### config.mk
export PLATFORM = ihp-sg13g2
export DESIGN_NAME = msb_index_decoder
export DESIGN_NICKNAME = d
export VERILOG_FILES = /design/src/rtl/msb_index_decoder.sv
export SDC_FILE = /design/constraint.sdc
export NUM_CORES = 1
export LEC_CHECK = 0
export BUFFER_PORTS_ARGS = -buffer_cell sg13g2_buf_2
export CORE_AREA = 20 20 83 86
export DETAILED_ROUTE_END_ITERATION = 10
export DIE_AREA = 0 0 103 106
export GPL_ROUTABILITY_DRIVEN = 0
export SYNTH_ARGS = -nofsm -noshare
export SYNTH_HDL_FRONTEND = slang
export SYNTH_SLANG_ARGS = --single-unit
### constraint.sdc
create_clock -name clock -period 1.3 [get_ports clock]
set_input_delay 0.13 -clock clock [delete_from_list [all_inputs] [get_ports clock]]
set_output_delay 0.13 -clock clock [all_outputs]
set_load 0.01 [all_outputs]
### src/rtl/msb_index_decoder.sv
// Bit-index to mask decoder (one-hot, thermometer, descending one-hot burst) with valid/ready on both sides.
// Optional macro MSB_DEC_ERR_EN adds the err port and makes mode 3 a flagged no-op.
module msb_index_decoder #(
  parameter int W  = 8,
  parameter int IW = $clog2(W)
) (
  input  logic          clock,
  input  logic          resetn,
  input  logic          in_valid,
  output logic          in_ready,
  input  logic [IW-1:0] in_idx,
  input  logic [1:0]    in_mode,
  output logic          out_valid,
  input  logic          out_ready,
  output logic [W-1:0]  out_mask,
  output logic          out_last,
  output logic          busy
`ifdef MSB_DEC_ERR_EN
  ,
  output logic          err
`endif
);

  typedef enum logic [1:0] {IDLE, HOLD, BURST} state_t;

  state_t        state, state_nxt;
  logic [IW-1:0] cnt, cnt_nxt;
  logic [IW-1:0] cnt_dec;
  logic          valid_p1, valid_nxt;
  logic [W-1:0]  mask_p1, mask_nxt;
  logic          last_p1, last_nxt;
`ifdef MSB_DEC_ERR_EN
  logic          err_p1, err_nxt;
`endif

  function automatic logic [W-1:0] onehot(input logic [IW-1:0] idx);
    logic [W-1:0] m;
    m = '0;
    m[idx] = 1'b1;
    return m;
  endfunction

  // Bits [idx:0] set; avoids the (2<<idx)-1 overflow at idx=W-1.
  function automatic logic [W-1:0] thermo(input logic [IW-1:0] idx);
    logic [W-1:0] m;
    for (int i = 0; i < W; i++) m[i] = (IW'(i) <= idx);
    return m;
  endfunction

  assign cnt_dec = cnt - IW'(1);

  always_comb begin
    state_nxt = state;
    cnt_nxt   = cnt;
    valid_nxt = valid_p1;
    mask_nxt  = mask_p1;
    last_nxt  = last_p1;
`ifdef MSB_DEC_ERR_EN
    err_nxt   = 1'b0;
`endif
    case (state)
      IDLE: begin
        if (in_valid) begin
          case (in_mode)
            2'd1: begin
              state_nxt = HOLD;
              valid_nxt = 1'b1;
              mask_nxt  = thermo(in_idx);
              last_nxt  = 1'b1;
            end
            2'd2: begin
              state_nxt = BURST;
              cnt_nxt   = in_idx;
              valid_nxt = 1'b1;
              mask_nxt  = onehot(in_idx);
              last_nxt  = (in_idx == '0);
            end
`ifdef MSB_DEC_ERR_EN
            2'd3: begin
              err_nxt = 1'b1;
            end
`endif
            default: begin
              state_nxt = HOLD;
              valid_nxt = 1'b1;
              mask_nxt  = onehot(in_idx);
              last_nxt  = 1'b1;
            end
          endcase
        end
      end
      HOLD: begin
        if (out_ready) begin
          state_nxt = IDLE;
          valid_nxt = 1'b0;
          mask_nxt  = '0;
          last_nxt  = 1'b0;
        end
      end
      BURST: begin
        if (out_ready) begin
          if (cnt == '0) begin
            state_nxt = IDLE;
            valid_nxt = 1'b0;
            mask_nxt  = '0;
            last_nxt  = 1'b0;
          end else begin
            cnt_nxt  = cnt_dec;
            mask_nxt = onehot(cnt_dec);
            last_nxt = (cnt_dec == '0);
          end
        end
      end
      default: begin
        state_nxt = IDLE;
        valid_nxt = 1'b0;
        mask_nxt  = '0;
        last_nxt  = 1'b0;
      end
    endcase
  end

  // Output register stage (p1)
  always_ff @(posedge clock or negedge resetn) begin
    if (!resetn) begin
      state    <= IDLE;
      cnt      <= '0;
      valid_p1 <= 1'b0;
      mask_p1  <= '0;
      last_p1  <= 1'b0;
`ifdef MSB_DEC_ERR_EN
      err_p1   <= 1'b0;
`endif
    end else begin
      state    <= state_nxt;
      cnt      <= cnt_nxt;
      valid_p1 <= valid_nxt;
      mask_p1  <= mask_nxt;
      last_p1  <= last_nxt;
`ifdef MSB_DEC_ERR_EN
      err_p1   <= err_nxt;
`endif
    end
  end

  assign in_ready  = (state == IDLE);
  assign busy      = (state != IDLE);
  assign out_valid = valid_p1;
  assign out_mask  = mask_p1;
  assign out_last  = last_p1;
`ifdef MSB_DEC_ERR_EN
  assign err       = err_p1;
`endif

endmodule
==> impl_metrics.ini, run 1 <==
[min_path]
hold_class = primary input to flip-flop
min_from = in_mode[1]
hold_end = cnt[2]$_DFFE_PN0P_
holdPathStages = 3

[floorplanning]
core_mm2 = 0.00377
ios = 21
die_h_um = 106
dieArea_mm2 = 0.0109
num_rows = 16
initial_core_util_pct = 43.7
taps = 0
die_w_um = 103

[worst_setup_path]
crit_chain = buf_2, o21ai_1, o21ai_1, buf_1, buf_1, nor2_1, a21oi_1
worst-path-buf-inv = 3
crit_slowest_cell = dfrbpq_1
required_ns = 1.36
critPathMaxStageDelay_ns = 0.25
regToRegSetupSlack_ns = 0.20
startpoint_type = flip-flop
crit_type = flip-flop to flip-flop
cp.depth = 7
worst_setup_path_end_kind = flip-flop
reg2reg_depth = 7
rr_endpoint = out_mask[4]$_DFFE_PN0P_
path_delay_family = buffers and inverters
r2r_start = state[1]$_DFFE_PN0P_
crit_arrival_ns = 1.16
cp_max_fo = 8

[finish]
multi_input_area_um2 = 778
drive_gt1_share_pct = 26.2
fin_area_mm2 = 0.00182
layout.cells.non_filler = 130
area_growth_pct = 10.2
layout_common_cells = buf_2, o21ai_1, dfrbpq_1
nNetsFinal = 140
num_antenna_cells = 0
final_common_cell = buf_2
regArea_um2 = 735
n_fill_cell = 235

[drt]
postRouteAntennaNets = 0
wl_metal4_um = 21
via_per_inst = 6.03
drc = 0
wire_per_inst_um = 22.5
firstDrtPassIters = 4
drtIter0Drc = 36
dr_wl_metal3_um = 1450
wl_metal2_um = 1460
vias = 784
finalWirelength_um = 2930

[timing]
drv_fanout = 0
report.final.hold_viol_count = 0
setup_violations = 0
slew_headroom_pct = 89.1
worst_slew_pin_slew_ns = 0.272
fmax_ghz = 0.909
slew_violations = 0
skew_ns = 0.00898
setup-tns-final_ns = 0
min_period_ns = 1.10
period_share_pct = 84.6
rsz0062_at_grt = no

[global_route]
antenna_found_initial = 0
grt_pass1_vias = 821
grt_overflow_total = 0
track_usage_pct = 4.06
grt_max_degree = 9
grt_pass1_wl_um = 4740

[clocking]
cts_root_buf = buf_2
cts.path.max_buffers = 2
cts_buffers = 5
clk_pin_slew_ns = 0.05
cts_tree = done
clk_latency_ns = 0.19
post_cts_resized = 0
holdBufCountCts = 0
ctsHtreeMaxLevel = 2
cts_setup_buffers = 0
clock_sinks = 15

[logic_synthesis]
yosysWarnings = 1
synthesis.area_mm2 = 0.00165
synth_cells = 103
ys_seq_area_share_pct = 44.6
syn_area_per_cell_um2 = 16.0
synth_fp_nets = 112
ys_types = 24
yosys_register_bits = 15

[pwr]
p_per_area_mw_per_mm2 = 1040
vdd_drop_max_mv = 6.13
p_leak_nw = 129

[outcome]
status = finished, final reports clean

[place]
dpl-instance-area_mm2 = 0.00177
port_buffers = 20
placed_cells = 124
dp_hpwl_um = 2320

[job]
drv_cap = 0
==> worst max path at each step <==
stage / slack [ns] / end / from
6_report: 0.20 / out_mask[4]$_DFFE_PN0P_ / state[1]$_DFFE_PN0P_
5_1_grt: 0.06 / out_mask[6]$_DFFE_PN0P_ / state[1]$_DFFE_PN0P_
4_1_cts: 0.20 / out_mask[4]$_DFFE_PN0P_ / state[1]$_DFFE_PN0P_
3_5_place_dp: 0.22 / out_mask[5]$_DFFE_PN0P_ / state[1]$_DFFE_PN0P_
3_3_place_gp: 0.25 / out_last$_DFFE_PN0P_ / state[0]$_DFFE_PN0P_
2_1_floorplan: 0.35 / out_last$_DFFE_PN0P_ / state[0]$_DFFE_PN0P_
==> metrics by stage <==
| stage | hold slack (ns) | setup slack [ns] | utilization, % | total power (W) |
|---|---|---|---|---|
| final | 0.159 | 0.200 | 48.1 | 0.00189 |
| after CTS | 0.150 | 0.200 | 48.1 | 0.00191 |
| after detailed placement | 0.285 | 0.221 | 46.8 | 0.00172 |
| after floorplan | 0.227 | 0.346 | - | 0.00159 |
| after global placement | 0.292 | 0.251 | 46.8 | 0.00172 |
| after global routing | 0.164 | 0.0573 | 48.1 | 0.00203 |
==> state kept, by name, summed over array words and instances, names as in the netlist <==
name	cells
out_mask	8
out_valid	1
cnt	3
out_last	1
state	2
==> power by group <==
| group | internal [W] | switching (W) | total (W) |
|---|---|---|---|
| Combinational | 0.000341 | 0.000364 | 0.000705 |
| Sequential | 0.000901 | 0.0000989 | 0.00100 |
| Clock | 0.0000783 | 0.000107 | 0.000185 |
| Total | 0.00132 | 0.000570 | 0.00189 |
==> per-layer routing <==
layer	global-route usage, %	up-vias	share of wire, %
Metal5	0	-	0
Metal3	6.95	10	49
Metal1	-	421	-
Metal2	9.66	353	50
Metal4	0	0	0.72
==> cells by family (layout without fill, tap and decap cells) <==
| kind of cell | Yosys count | in the layout | synth area share [%] |
|---|---|---|---|
| DFF | 15 | 15 | 44.6 |
| muxes | 6 | 6 | 6.83 |
| AOI/OAI and AO/OA | 33 | 33 | 19.0 |
| and+or+nand+nor | 40 | 40 | 21.4 |
| buffers and inverters | 9 | 36 | 8.15 |
==> synth_stat cells (all sizes together) <==
| master | count | share of area, % |
|---|---|---|
| and2 | 4 | 2.2 |
| nor2b | 7 | 3.9 |
| o21ai | 18 | 9.9 |
| nor2 | 11 | 4.8 |
| a21oi | 10 | 5.8 |
| nand3b | 1 | 0.77 |
| nand2b | 4 | 2.5 |
| nor4 | 1 | 0.66 |
| buf | 4 | 6.2 |
| inv | 5 | 2.0 |
| mux2 | 6 | 6.8 |
| or2 | 1 | 0.66 |
| dfrbpq | 15 | 45 |
| a22oi | 5 | 3.3 |
| nand2 | 8 | 3.7 |
| nor3 | 3 | 2.1 |
==> area by class of cell <==
| cell class | instances | share of cell area [%] |
|---|---|---|
| clock buffer | 5 | 2.50 |
| clock inverter | 1 | 0.300 |
| inverter | 5 | 1.80 |
| multi-input combinational | 79 | 42.9 |
| sequential | 15 | 40.5 |
| timing repair buffer | 25 | 12.1 |
==> worst reg2reg max path: stages, from the launching register on <==
cell and delay (ns):
dfrbpq_1 0.25, buf_2 0.14, o21ai_1 0.06, o21ai_1 0.05, buf_1 0.19, buf_1 0.17
nor2_1 0.05, a21oi_1 0.07
(Power assumes the default switching activity.)
==> run 2, diff against run 1 <==
Clock period 1.3 ns to 1.1 ns, I/O delays scaled along.
==> run 2 against run 1 <==
  * Register-to-register slack got worse by 0.11 ns
  * Largest power group unchanged
  * Clock power is 18% higher
  * Largest cell class unchanged
  * Hold slack worse by 0.025 ns
  * Critical path depth down 1
  * Routed wire length increased by 4.6%
==> impl_metrics.ini, run 2 (synthesized netlist as in run 1, its figures left out) <==
[worst_setup_path]
required_ns = 1.16
crit_slowest_cell = dfrbpq_1
startpoint_type = flip-flop
crit_arrival_ns = 1.08
crit_chain = o21ai_1, o21ai_1, buf_2, buf_1, nor2_1, a21oi_1
crit_type = flip-flop to flip-flop
cp_max_fo = 7
worst_setup_path_end_kind = flip-flop
critPathMostFrequentCell = o21ai_1
critPathMaxStageDelay_ns = 0.27

[timing]
setup_violations = 0
fmax_ghz = 0.989
skew_ns = 0.0114
rsz0062_at_grt = no
timing.hold.ws_ns = 0.134
slew_headroom_pct = 88.6
worst_slack_ns = 0.0884
slew_violations = 0
worst_slew_pin_slew_ns = 0.285
drv_fanout = 0
period_share_pct = 92.0
report.final.hold_viol_count = 0
setup-tns-final_ns = 0
min_period_ns = 1.01

[floorplanning]
num_rows = 16
taps = 0
die_h_um = 106
initial_core_util_pct = 43.7
die_w_um = 103
ios = 21
dieArea_mm2 = 0.0109
core_mm2 = 0.00377

[outcome]
status = finished, final reports clean

[global_route]
top_usage_layer = Metal2
grt_pass1_vias = 819
metal3_usage_pct = 7.04
antenna_found_initial = 0
grt_util_metal4_pct = 0
grt_pass1_wl_um = 4910
grt_max_degree = 9
grt_overflow_total = 0
use_metal2_pct = 10.4
track_usage_pct = 4.25

[drt]
via_per_inst = 5.95
wl_metal2_um = 1550
finalWirelength_um = 3060
postRouteAntennaNets = 0
firstDrtPassIters = 4
drtIter0Drc = 82
dr_wl_metal3_um = 1480
vias = 792
wl_metal4_um = 29
wire_per_inst_um = 23.0
drc = 0

[min_path]
hold_class = primary input to flip-flop

[clocking]
clk_latency_ns = 0.19
cts_buffers = 5
cts.path.max_buffers = 2
cts_tree = done
ctsHtreeMaxLevel = 2
holdBufCountCts = 0
clk_pin_slew_ns = 0.06
clock_sinks = 15
cts_root_buf = buf_2

[place]
place_ws_ns = 0.0563
port_buffers = 20
dp_hpwl_um = 2400

[finish]
layout_common_cells = buf_2, o21ai_1, dfrbpq_1
num_antenna_cells = 0
area_growth_pct = 11.8
nNetsFinal = 143
drive_gt1_share_pct = 27.1
final_common_cell = buf_2
largest_register_ffs = 8

[pwr]
p_per_area_mw_per_mm2 = 1230
p_leak_nw = 126
vdd_drop_max_mv = 5.57
finalPower_w = 0.00226

[job]
drv_cap = 0
==> run 2: what timing repair did <==
action | 4_1_cts | 5_1_grt
endpoints found under the setup margin | 0 | 3
resized for setup | 0 | 1
setup buffers | 0 | 0
==> run 2: worst paths after layout <==
check,slack (ns),end,depth (start not counted),start
max in group asynchronous,0.71,out_last$_DFFE_PN0P_,2,resetn
max reg2reg,0.09,out_mask[4]$_DFFE_PN0P_,6,state[0]$_DFFE_PN0P_
max,0.09,out_mask[4]$_DFFE_PN0P_,6,state[0]$_DFFE_PN0P_
min,0.13,cnt[2]$_DFFE_PN0P_,3,in_mode[1]
min in group asynchronous,0.17,out_valid$_DFFE_PN0P_,1,resetn
min reg2reg,0.31,out_mask[4]$_DFFE_PN0P_,2,out_mask[4]$_DFFE_PN0P_
==> run 2: layout make-up <==
| type | instances | area [um^2] |
|---|---|---|
| Inverter | 5 | 32.7 |
| Sequential cell | 15 | 735 |
| Clock inverter | 1 | 5.44 |
| Fill cell | 244 | 1930 |
| Multi-Input combinational cell | 79 | 778 |
| Timing Repair Buffer | 28 | 245 |
| Clock buffer | 5 | 45.4 |
==> run 2: through the flow <==
step / std cells / cell area, um^2 / utilization, %
finish: 133 / 1840 / 48.8
global route: 133 / 1840 / 48.8
CTS: 133 / 1840 / 48.8
detailed placement: 127 / 1790 / 47.4
global placement: 127 / 1790 / 47.4
floorplan: 103 / 1650 / -
==> run 2: critical path, delay by kind of cell (launching register included) <==
kind                   cells  cell delay [ns]
AO/OA/AOI/OAI              3             0.25
buffers and inverters      2             0.30
flip-flops                 1             0.27
AND/OR/NAND/NOR            1             0.05
==> run 2: report_power, final <==
part | switching [W] | total [W] | internal [W]
Combinational | 0.000444 | 0.000861 | 0.000417
Sequential | 0.000116 | 0.00118 | 0.00107
Clock | 0.000127 | 0.000219 | 0.0000925
==> run 2: layer usage <==
| layer | vias up | share of wire [%] |
|---|---|---|
| Metal4 | 0 | 0.95 |
| Metal1 | 427 | - |
| Metal2 | 357 | 51 |
| Metal5 | - | 0 |
| Metal3 | 8 | 48 |
